## config.mk

```make
export PLATFORM = ihp-sg13g2
export DESIGN_NAME = run_timer
export DESIGN_NICKNAME = d
export VERILOG_FILES = /design/src/rtl/run_timer_pkg.sv /design/src/rtl/run_timer_bcd_digit.sv /design/src/rtl/run_timer.sv
export SDC_FILE = /design/constraint.sdc
export NUM_CORES = 1
export LEC_CHECK = 0
export BUFFER_PORTS_ARGS = -buffer_cell sg13g2_buf_2
export CAP_MARGIN = 20
export CELL_PAD_IN_SITES_DETAIL_PLACEMENT = 0
export CELL_PAD_IN_SITES_GLOBAL_PLACEMENT = 1
export CORE_AREA = 20 20 133 136
export CTS_BUF_LIST = sg13g2_buf_2
export DETAILED_ROUTE_END_ITERATION = 10
export DIE_AREA = 0 0 153 156
export GPL_ROUTABILITY_DRIVEN = 0
export PLACE_DENSITY = 0.65
export SYNTH_ARGS = -nofsm -noshare
export SYNTH_HDL_FRONTEND = slang
export SYNTH_HIERARCHICAL = 1
export SYNTH_SLANG_ARGS = --single-unit
```

## constraint.sdc

```tcl
create_clock -name clk -period 3 [get_ports clk]
set_input_delay 0.9 -clock clk [delete_from_list [all_inputs] [get_ports clk]]
set_output_delay 0.9 -clock clk [all_outputs]
set_load 0.02 [all_outputs]
```

## src/rtl/run_timer_pkg.sv

```systemverilog
// Shared constants for the run_timer stopwatch: FSM state encoding,
// BCD digit width and the 9:59.9 saturation value.
package run_timer_pkg;

  localparam int DIGIT_W = 4;
  localparam logic [15:0] SAT_TIME = 16'h9599;
  localparam logic [15:0] LAST_BEFORE_SAT = SAT_TIME - 16'h0001;

  localparam logic [1:0] ST_IDLE   = 2'd0;
  localparam logic [1:0] ST_RUN    = 2'd1;
  localparam logic [1:0] ST_PAUSED = 2'd2;
  localparam logic [1:0] ST_DONE   = 2'd3;

endpackage

```

## src/rtl/run_timer_bcd_digit.sv

```systemverilog
// One BCD digit that wraps at MAX_VAL; advances when inc is high and
// reports a combinational carry on the wrapping step.
module bcd_digit
  import run_timer_pkg::*;
#(
  parameter logic [DIGIT_W-1:0] MAX_VAL = 4'd9
) (
  input  logic               clk,
  input  logic               reset,
  input  logic               clear,
  input  logic               inc,
  output logic [DIGIT_W-1:0] digit,
  output logic               carry
);

  assign carry = inc && (digit == MAX_VAL);

  // digit register: reset/clear to zero, otherwise step with wrap
  always_ff @(posedge clk) begin
    if (reset) begin
      digit <= {DIGIT_W{1'b0}};
    end else if (clear) begin
      digit <= {DIGIT_W{1'b0}};
    end else if (inc) begin
      digit <= carry ? {DIGIT_W{1'b0}} : digit + 1'b1;
    end else begin
      digit <= digit;
    end
  end

endmodule

```

## src/rtl/run_timer.sv

```systemverilog
// Stopwatch 0:00.0 .. 9:59.9 in BCD with pause/resume and saturation.
// Optional lap capture register is built only with RUN_TIMER_LAP_EN defined.
module run_timer
  import run_timer_pkg::*;
#(
  parameter int TICKS_PER_DIGIT = 1000
) (
  input  logic        clk,
  input  logic        reset,
  input  logic        tick,
  input  logic        start,
  input  logic        pause,
  input  logic        clear,
  input  logic        lap,
  output logic [15:0] time_bcd,
  output logic [15:0] lap_bcd,
  output logic        running,
  output logic        done
);

  localparam int PW = (TICKS_PER_DIGIT > 1) ? $clog2(TICKS_PER_DIGIT) : 1;
  localparam logic [PW-1:0] PRESC_MAX = PW'(TICKS_PER_DIGIT - 1);

  logic [1:0]    state;
  logic [1:0]    state_nxt;
  logic [PW-1:0] presc;
  logic          count_en;
  logic          step;
  logic          c_tenths;
  logic          c_ones;
  logic          c_tens;
  logic          min_carry_unused;

  // Ticks on a cycle that leaves RUN (pause/clear) are dropped.
  assign count_en = tick && (state == ST_RUN) && !pause && !clear;
  assign step     = count_en && (presc == PRESC_MAX);

  // next-state logic, priority clear > pause > start
  always_comb begin
    state_nxt = state;
    if (clear) begin
      state_nxt = ST_IDLE;
    end else begin
      case (state)
        ST_IDLE: begin
          if (!pause && start) state_nxt = ST_RUN;
          else                 state_nxt = ST_IDLE;
        end
        ST_RUN: begin
          if (pause)                                        state_nxt = ST_PAUSED;
          else if (step && (time_bcd == LAST_BEFORE_SAT))   state_nxt = ST_DONE;
          else                                              state_nxt = ST_RUN;
        end
        ST_PAUSED: begin
          if (!pause && start) state_nxt = ST_RUN;
          else                 state_nxt = ST_PAUSED;
        end
        ST_DONE: state_nxt = ST_DONE;
        default: state_nxt = ST_IDLE;
      endcase
    end
  end

  // state plus registered status decodes
  always_ff @(posedge clk) begin
    if (reset) begin
      state   <= ST_IDLE;
      running <= 1'b0;
      done    <= 1'b0;
    end else begin
      state   <= state_nxt;
      running <= (state_nxt == ST_RUN);
      done    <= (state_nxt == ST_DONE);
    end
  end

  // prescaler: divides ticks down to 0.1 s steps, holds outside RUN
  always_ff @(posedge clk) begin
    if (reset) begin
      presc <= {PW{1'b0}};
    end else if (clear) begin
      presc <= {PW{1'b0}};
    end else if (count_en) begin
      presc <= (presc == PRESC_MAX) ? {PW{1'b0}} : presc + 1'b1;
    end else begin
      presc <= presc;
    end
  end

  bcd_digit #(.MAX_VAL(4'd9)) u_tenths (
    .clk(clk), .reset(reset), .clear(clear), .inc(step),
    .digit(time_bcd[3:0]), .carry(c_tenths)
  );
  bcd_digit #(.MAX_VAL(4'd9)) u_sec_ones (
    .clk(clk), .reset(reset), .clear(clear), .inc(c_tenths),
    .digit(time_bcd[7:4]), .carry(c_ones)
  );
  bcd_digit #(.MAX_VAL(4'd5)) u_sec_tens (
    .clk(clk), .reset(reset), .clear(clear), .inc(c_ones),
    .digit(time_bcd[11:8]), .carry(c_tens)
  );
  bcd_digit #(.MAX_VAL(4'd9)) u_min (
    .clk(clk), .reset(reset), .clear(clear), .inc(c_tens),
    .digit(time_bcd[15:12]), .carry(min_carry_unused)
  );

`ifdef RUN_TIMER_LAP_EN
  // lap capture sees the pre-clear time when lap and clear coincide
  always_ff @(posedge clk) begin
    if (reset) begin
      lap_bcd <= 16'h0000;
    end else if (lap && (state != ST_IDLE)) begin
      lap_bcd <= time_bcd;
    end else begin
      lap_bcd <= lap_bcd;
    end
  end
`else
  logic lap_unused;
  assign lap_unused = lap;
  assign lap_bcd    = 16'h0000;
`endif

endmodule

```

==> results of run 1 <==
worst max-delay path by stage:
stage	from	slack [ns]	end	cells past startpoint
2_1_floorplan	tick	0.04	u_min/digit[3]	15
6_report	tick	0.34	u_min/digit[3]	14
4_1_cts	tick	0.34	u_min/digit[3]	14
5_1_grt	tick	0.12	u_min/digit[3]	14
3_5_place_dp	tick	0.08	u_min/digit[3]	14
3_3_place_gp	tick	0.09	u_min/digit[3]	14
sequential cells by signal, indices dropped and copies added (netlist names):
register,cells
done,1
presc,10
running,1
state,2
u_min/digit,4
u_sec_ones/digit,4
u_sec_tens/digit,4
u_tenths/digit,4
where the power goes:
group	total, mW	switching, mW	internal, mW
sequential	0.540	0.000503	0.539
clock	0.154	0.0925	0.0606
combinational	0.0274	0.0223	0.00508
worst reg2reg max path: cells and delay by family (launching register included):
family / cells / stage delay, ns
AND/OR/NAND/NOR: 11 / 1.62
flip-flops: 1 / 0.24
AO/OA/AOI/OAI: 2 / 0.21
final cells by class:
type	count	area [µm²]
Clock buffer	9	81.6
Clock inverter	2	10.9
Fill cell	868	8740
Inverter	5	27.2
Multi-Input combinational cell	137	1410
Sequential cell	30	1470
Tie cell	46	334
Timing Repair Buffer	34	288
layer usage:
| metal | GRT usage (%) | share of wire, % | vias to the layer above |
|---|---|---|---|
| Metal3 | 5.62 | 45 | 13 |
| Metal4 | 0 | 0.71 | 0 |
| Metal1 | - | - | 776 |
| Metal5 | 0 | 0 | - |
| Metal2 | 8.36 | 54 | 621 |
through the flow:
| stage | instances | power, mW | hold slack [ns] | utilization [%] | area, µm² |
|---|---|---|---|---|---|
| 2_1_floorplan | 237 | 0.569 | 0.288 | - | 3390 |
| 5_1_grt | 263 | 0.751 | 0.353 | 29.3 | 3630 |
| 3_3_place_gp | 252 | 0.575 | 0.310 | 28.6 | 3530 |
| 3_5_place_dp | 252 | 0.574 | 0.319 | 28.6 | 3530 |
| 6_report | 263 | 0.721 | 0.328 | 29.3 | 3630 |
| 4_1_cts | 263 | 0.728 | 0.335 | 29.3 | 3630 |
==> metrics, run 1 <==
clk slew on worst S/H paths=0.05 ns; pin count of the biggest net entering global routing=9; DRT Pass-1 Iters=4; Hold Crit Depth=2; most common cell after layout, fill and taps aside=buf_2; ant diodes=0; initial antenna violation count=0; Syn Inst Count=a little under 200; R2R setup slack=~0.80 ns; GRT overflow=0; CTS Buf Count=9; Clk Latency, worst-skew pair=0.24 ns; Clock Skews=~0.0087 ns; die area=roughly 24000 µm²; wirelength, routed=5.62 mm; Critical Path Start Type=input pin; fin. max-slew vios=0; DR vias=1410; setup violators final=0; Final WS setup=roughly 0.34 ns; Setup TNS Final=0 ns; Well-Tap Cells=0; max incr delay on CP=0.25 ns; Final ANT Viol Nets=0; core area=roughly 12000 µm²; RSZ-0062 raised after global routing=no; Slew headroom=between 80% and 90%; Iter 0 DRT Violations=98; critical path's top delay family=simple AND/OR/NAND/NOR gates; most used cell, CP=nand2_2; routed length on Metal3=2.55 mm; GRT Overall Usage=approximately 3.4%; Area Growth Syn to Fin=17.3%; nature of the critical path endpoint=register; Hold Vio Cnt, Final=0; num rows=29; warnings from Yosys=7; count of buffer and inverter cells on the critical path=1; CP Max Fanout=5; total clock sinks=30; WL per Instance=21.3 µm; post-CTS setup buffer count=0; Leak Pwr=550 nW; reg2reg start=state[0]; most frequent cells in the layout=32 x buf_2, 30 x dfrbpq_1, 30 x tiehi; Worst Tran Pin Value=0.274 ns; Max Buffers Root-to-Sink=2; Metal2 wire length=just over 3 mm; FMAX=around 380 MHz; Root Driver=buf_2; Synth Area per Inst=~16 µm²; CP Data Required Time=between 3 and 4 ns; share of cells above drive strength 1=roughly 16%; Mapped Area=3090 µm²; maximum VDD drop=roughly 1.1 mV; H-tree depth=3; Initial Util=around 25%; pre-CTS setup slack=between 0.08 and 0.09 ns; die span in x=153 µm; DRC viols=0; crit-path cells=buf_2 > nor2b_2 > nand4_1 > nor4_2 > nand2_2 > nor3_1 > nand2_2 > nor3_1 > nand2_2 > nor3_1 > nand2_2 > o21ai_1 > a22oi_1 > nor3_2; Metal4 Routed Length=~40 µm; worst setup path class=input pin to register; Worst Reg-to-Reg Cells=13; I/O Pins=between 40 and 50; IO buf count=23; Tcrit/Tclk final=88.8%; Period minus WS final=~2.7 ns; routed vias/inst=approximately 5.4; MaxCap Viol Count=0; Resized cells post-CTS=0; nets@finish=270; worst hold path endpoint=presc[9]; Slowest-stage cell, CP=nor3_1; DP HPWL=4.35 mm; Die Ht=between 150 and 200 µm; PwrDens=199 nW/µm²; vias in the first global route=1457; min-delay src=presc[9]; reg2reg end=u_min/digit[3]; CP Data Arrival Time=~2.8 ns; first-pass GRT wire length=approximately 9 mm; max-fanout violation count=0; CTS tree=done; status=completed; Hold Path Class=register to register; Post-CTS Hold Fix Bufs=0
Note: power is estimated with default switching activity, not from simulation.
==> run 2, diff against run 1 <==
--- a/config.mk
+++ b/config.mk
@@ -9,13 +9,12 @@
 export CAP_MARGIN = 20
 export CELL_PAD_IN_SITES_DETAIL_PLACEMENT = 0
 export CELL_PAD_IN_SITES_GLOBAL_PLACEMENT = 1
-export CORE_AREA = 20 20 133 136
+export CORE_AREA = 20 20 132 135
 export CTS_BUF_LIST = sg13g2_buf_2
 export DETAILED_ROUTE_END_ITERATION = 10
-export DIE_AREA = 0 0 153 156
+export DIE_AREA = 0 0 152 155
 export GPL_ROUTABILITY_DRIVEN = 0
 export PLACE_DENSITY = 0.65
 export SYNTH_ARGS = -nofsm -noshare
 export SYNTH_HDL_FRONTEND = slang
-export SYNTH_HIERARCHICAL = 1
 export SYNTH_SLANG_ARGS = --single-unit
==> constraint.sdc (replaced) <==
create_clock -name clk -period 3 [get_ports clk]
set_input_delay 0.6 -clock clk [delete_from_list [all_inputs] [get_ports clk]]
set_output_delay 0.6 -clock clk [all_outputs]
set_load 0.02 [all_outputs]
==> metrics, run 2 <==
Hold Vio Cnt, Final=0; MaxCap Viol Count=0; CP Data Required Time=approximately 3.1 ns; FILL cells=~850; CP Data Arrival Time=about 1.8 ns; post-synth top area share=a little under half; worst hold path endpoint=presc[9]; R2R setup slack=about 1.5 ns; RSZ-0062 raised after global routing=no; Clock Skews=approximately 0.0068 ns; Synth Area per Inst=about 16 µm²; most frequent cells after synthesis=30 x dfrbpq_1, 22 x nor2_1, 19 x buf_1; vias in the first global route=approximately 1500; share of the yosys chip area belonging to registers=between 40% and 50%; Iter 0 DRT Violations=89; num rows=29; Tcrit/Tclk final=roughly 54%; maximum VDD drop=1.52 mV; status=completed; Post-CTS Hold Fix Bufs=0; most frequent cells in the layout=32 x buf_2, 30 x dfrbpq_1, 30 x tiehi; Slew headroom=87.9%; max-fanout violation count=0; Clk Latency, worst-skew pair=0.24 ns; core area=roughly 12000 µm²; first-pass GRT wire length=about 9 mm; Hold Crit Depth=2; min-delay src=presc[9]; Metal2 wire length=between 2 and 3 mm; DRC viols=0; Root Driver=buf_2; most common cell in the synthesized netlist=dfrbpq_1; Worst Tran Pin Value=0.303 ns; Distinct cells, synth=32; initial antenna violation count=0; Die Ht=155 µm; CP Max Fanout=5; max reg flops=10; reg2reg end=u_min.digit[0]; routed length on Metal3=roughly 2.5 mm; pin count of the biggest net entering global routing=9; clk slew on worst S/H paths=~0.050 ns; routed vias/inst=roughly 5.3; DR vias=between 1000 and 1500; dpl cell area=about 3500 µm²; PwrDens=201 nW/µm²; DP HPWL=4.33 mm; Metal4 Routed Length=84 µm; Critical Path Start Type=input pin; Max Buffers Root-to-Sink=2; warnings from Yosys=1; GRT overflow=0; Syn Inst Count=a little under 200; total clock sinks=30; most common flop cell mapped by yosys=dfrbpq_1; share of cells above drive strength 1=14.8%; Hold Path Class=register to register; GRT Overall Usage=under 10%; CTS Buf Count=9; Mapped Area=between 3000 and 4000 µm²; nets@finish=about 260; design area=3570 µm²; die span in x=152 µm; nature of the critical path endpoint=register; WL per Instance=21.5 µm; Initial Util=between 20% and 30%; fin. max-slew vios=0; most common cell after layout, fill and taps aside=buf_2; Resized cells post-CTS=0; DRT Pass-1 Iters=4; Period minus WS final=between 1.5 and 2 ns; FMAX=612 MHz; Worst Reg-to-Reg Cells=5; ranking of synthesized cells by area=dfrbpq_1 48%, nor2_1 5.2%, buf_1 4.5%, xor2_1 3.8%, a21oi_1 3.3%; H-tree depth=3; reg2reg start=presc[5]; post-CTS setup buffer count=0; Well-Tap Cells=0; CTS tree=done; IO buf count=23; die area=around 24000 µm²; wirelength, routed=about 5.5 mm; Leak Pwr=between 500 and 600 nW; Area Growth Syn to Fin=16.4%; ant diodes=0; Setup TNS Final=0 ns; I/O Pins=41; largest reg by FF count=presc; worst setup path class=input pin to register; setup violators final=0; Final ANT Viol Nets=0; synthesized flop and latch total=30; Synth area leader=dfrbpq_1
## run 2: worst max-delay path, stage by stage
cell and delay [ns]:
buf_2 0.07, nand3b_1 0.19, nor4_1 0.29, nand4_1 0.34, or3_1 0.20, a21oi_1 0.07
## run 2: power breakdown
part | total, mW | internal, mW | switching [mW]
clock network | 0.153 | 0.0606 | 0.0917
registers | 0.540 | 0.539 | 0.000485
logic | 0.0246 | 0.00423 | 0.0203
total | 0.717 | 0.604 | 0.112
## run 2: stage by stage
| stage | instances | worst slack, ns | power, mW | util [%] | hold WS (ns) |
|---|---|---|---|---|---|
| 2_1_floorplan | 239 | 1.39 | 0.570 | - | 0.289 |
| 3_3_place_gp | 246 | 1.08 | 0.572 | 28.4 | 0.306 |
| 3_5_place_dp | 246 | 1.10 | 0.571 | 28.4 | 0.310 |
| 4_1_cts | 257 | 1.34 | 0.724 | 29.1 | 0.325 |
| 5_1_grt | 257 | 1.24 | 0.746 | 29.1 | 0.349 |
| 6_report | 257 | 1.37 | 0.717 | 29.1 | 0.322 |
## run 2: routing by layer
layer   global-route usage, %  share of wire, %
Metal2                   8.64                54
Metal4                      0               1.5
Metal3                   5.83                45
Metal5                      0                 0
## run 2: kinds of logic after synthesis
family          after synthesis  share of synthesized area, %
other cells                   2                         0.473
mux                           5                          2.96
compound gates               23                          7.09
xor+xnor                     13                          6.15
buf+inv                      30                          6.56
simple gates                 92                          28.9
flops                        30                          47.9
## run 2: worst max path at each step
stage,from,to,slack (ns),depth (start not counted)
after global placement,clear,u_min.digit[2],1.08,6
after detailed placement,clear,u_min.digit[1],1.10,6
final,clear,u_sec_ones.digit[2],1.37,6
after global routing,clear,u_min.digit[2],1.24,6
after floorplan,pause,presc[9],1.39,6
after CTS,clear,u_min.digit[1],1.34,6
## run 2: final cells by class
| class | instances | area [µm²] | area share, % |
|---|---|---|---|
| Sequential cell | 30 | 1470 | 41.1 |
| Multi-Input combinational cell | 133 | 1380 | 38.8 |
| Tie cell | 46 | 334 | 9.34 |
| Timing Repair Buffer | 27 | 238 | 6.65 |
| Clock buffer | 9 | 81.6 | 2.29 |
| Inverter | 10 | 54.4 | 1.52 |
| Clock inverter | 2 | 10.9 | 0.305 |
==> run 3, diff against run 2 <==
--- a/config.mk
+++ b/config.mk
@@ -14,7 +14,7 @@
 export DETAILED_ROUTE_END_ITERATION = 10
 export DIE_AREA = 0 0 152 155
 export GPL_ROUTABILITY_DRIVEN = 0
-export PLACE_DENSITY = 0.65
+export PLACE_DENSITY = 0.63
 export SYNTH_ARGS = -nofsm -noshare
 export SYNTH_HDL_FRONTEND = slang
 export SYNTH_SLANG_ARGS = --single-unit
==> constraint.sdc (replaced) <==
create_clock -name clk -period 1.6 [get_ports clk]
set_input_delay 0.32 -clock clk [delete_from_list [all_inputs] [get_ports clk]]
set_output_delay 0.32 -clock clk [all_outputs]
set_load 0.02 [all_outputs]
==> metrics, run 3 (synthesis results as in run 2) <==
crit-path cells=nand4_1 > nor3_2 > nand4_1 > buf_1 > mux2_1 > a21oi_1; Root Driver=buf_2; fin. max-slew vios=0; pin count of the biggest net entering global routing=9; Max Buffers Root-to-Sink=2; max reg flops=10; critical path's top delay family=simple AND/OR/NAND/NOR gates; Slowest-stage cell, CP=nand4_1; share of cells above drive strength 1=around 15%; PwrDens=373 nW/µm²; DR vias=~1300; Tcrit/Tclk final=84.1%; count of buffer and inverter cells on the critical path=1; Final ANT Viol Nets=0; Clk pwr share=a little over a fifth; Metal2 wire length=roughly 3.1 mm; max incr delay on CP=0.26 ns; Leak Pwr=approximately 540 nW; Clock Skews=0.00886 ns; MaxCap Viol Count=0; I/O Pins=between 40 and 50; worst setup path class=register to register; dpl cell area=3540 µm²; die area=~24000 µm²; Resized cells post-CTS=0; sequential fraction of design power=between 70 and 80%; Clk Latency, worst-skew pair=around 0.25 ns; largest reg by FF count=presc; first-pass GRT wire length=between 8 and 9 mm; Iter 0 DRT Violations=42; FMAX=743 MHz; wirelength, routed=5.69 mm; Worst Tran Pin Value=0.280 ns; max-fanout violation count=0; initial antenna violation count=0; nature of the critical path endpoint=register; Hold Path Class=input pin to register; CP Data Arrival Time=1.47 ns; Period minus WS final=1.35 ns; DRT Pass-1 Iters=4; Hold Vio Cnt, Final=0; clk slew on worst S/H paths=~0.050 ns; Area Growth Syn to Fin=18.3%; die span in x=around 150 µm; routed length on Metal3=around 2.5 mm; Metal4 Routed Length=about 48 µm; GRT overflow=0; CP Data Required Time=roughly 1.7 ns; nets@finish=between 200 and 300; hold slack=~0.3 ns; switching power=about 0.22 mW; maximum VDD drop=roughly 2 mV; RSZ-0062 raised after global routing=no; Critical Path Start Type=register; DRC viols=0; Util after Layout=29.6%; Slew headroom=88.8%; design area=approximately 3600 µm²; GRT Overall Usage=under 10%; H-tree depth=3; Internal=~1.1 mW; setup violators final=0; Initial Util=25.0%; CTS tree=done; vias in the first global route=between 1000 and 1500; routed vias/inst=~5.1; IO buf count=23; Setup TNS Final=0 ns; FILL cells=870; combinational fraction of design power=3.4%; pre-CTS setup slack=0.122 ns; total clock sinks=30; CTS Buf Count=9; Final WS setup=0.255 ns; Die Ht=around 160 µm; WL per Instance=between 20 and 25 µm; CP Max Fanout=5; Post-CTS Hold Fix Bufs=0; DP HPWL=4.50 mm; ant diodes=0; Net Sw Frac=between 10% and 20%; most common cell after layout, fill and taps aside=buf_2; Well-Tap Cells=0; post-CTS setup buffer count=0; most frequent cells in the layout=32 x buf_2, 30 x dfrbpq_1, 30 x tiehi; num rows=29; core area=around 12000 µm²; status=completed; most used cell, CP=nand4_1
-- run 3: layer usage --
metal / global-route usage, % / vias up / share of wire, %
Metal1: - / 759 / -
Metal2: 8.66 / 560 / 55
Metal3: 5.88 / 15 / 44
Metal4: 0 / 0 / 0.84
Metal5: 0 / - / 0
-- run 3: final timing paths --
| check | end | slack [ns] | startpoint | cells past startpoint |
|---|---|---|---|---|
| worst max-delay path | u_sec_ones.digit[3] | 0.25 | presc[5] | 6 |
| worst min-delay path | state[0] | 0.30 | start | 3 |
| worst max register to register | u_sec_ones.digit[3] | 0.25 | presc[5] | 6 |
| worst min register to register | presc[9] | 0.32 | presc[9] | 2 |
-- run 3: tightest hold or removal path, stage by stage --
cell	delay, ns
buf_2	0.06
nand2_1	0.06
a21oi_1	0.07
-- run 3: cell type report --
class / instances / area (µm²) / share of cell area [%]
Clock buffer: 9 / 81.6 / 2.25
Inverter: 10 / 54.4 / 1.50
Clock inverter: 2 / 10.9 / 0.300
Sequential cell: 30 / 1470 / 40.5
Multi-Input combinational cell: 133 / 1380 / 38.1
Timing Repair Buffer: 34 / 296 / 8.15
Tie cell: 46 / 334 / 9.20
-- run 3: through the flow --
step                      power (mW)  cells
after floorplan                 1.07    239
after global placement          1.07    253
after detailed placement        1.07    253
after CTS                       1.37    264
after global routing            1.41    264
final                           1.35    264
-- run 3: power groups by stage --
stage          clock (mW)  sequential, mW  combinational [mW]
5_1_grt             0.345            1.01              0.0537
3_5_place_dp            0            1.03              0.0441
3_3_place_gp            0            1.03              0.0443
6_report            0.295            1.01              0.0461
2_1_floorplan           0            1.03              0.0415
4_1_cts             0.312            1.01              0.0443
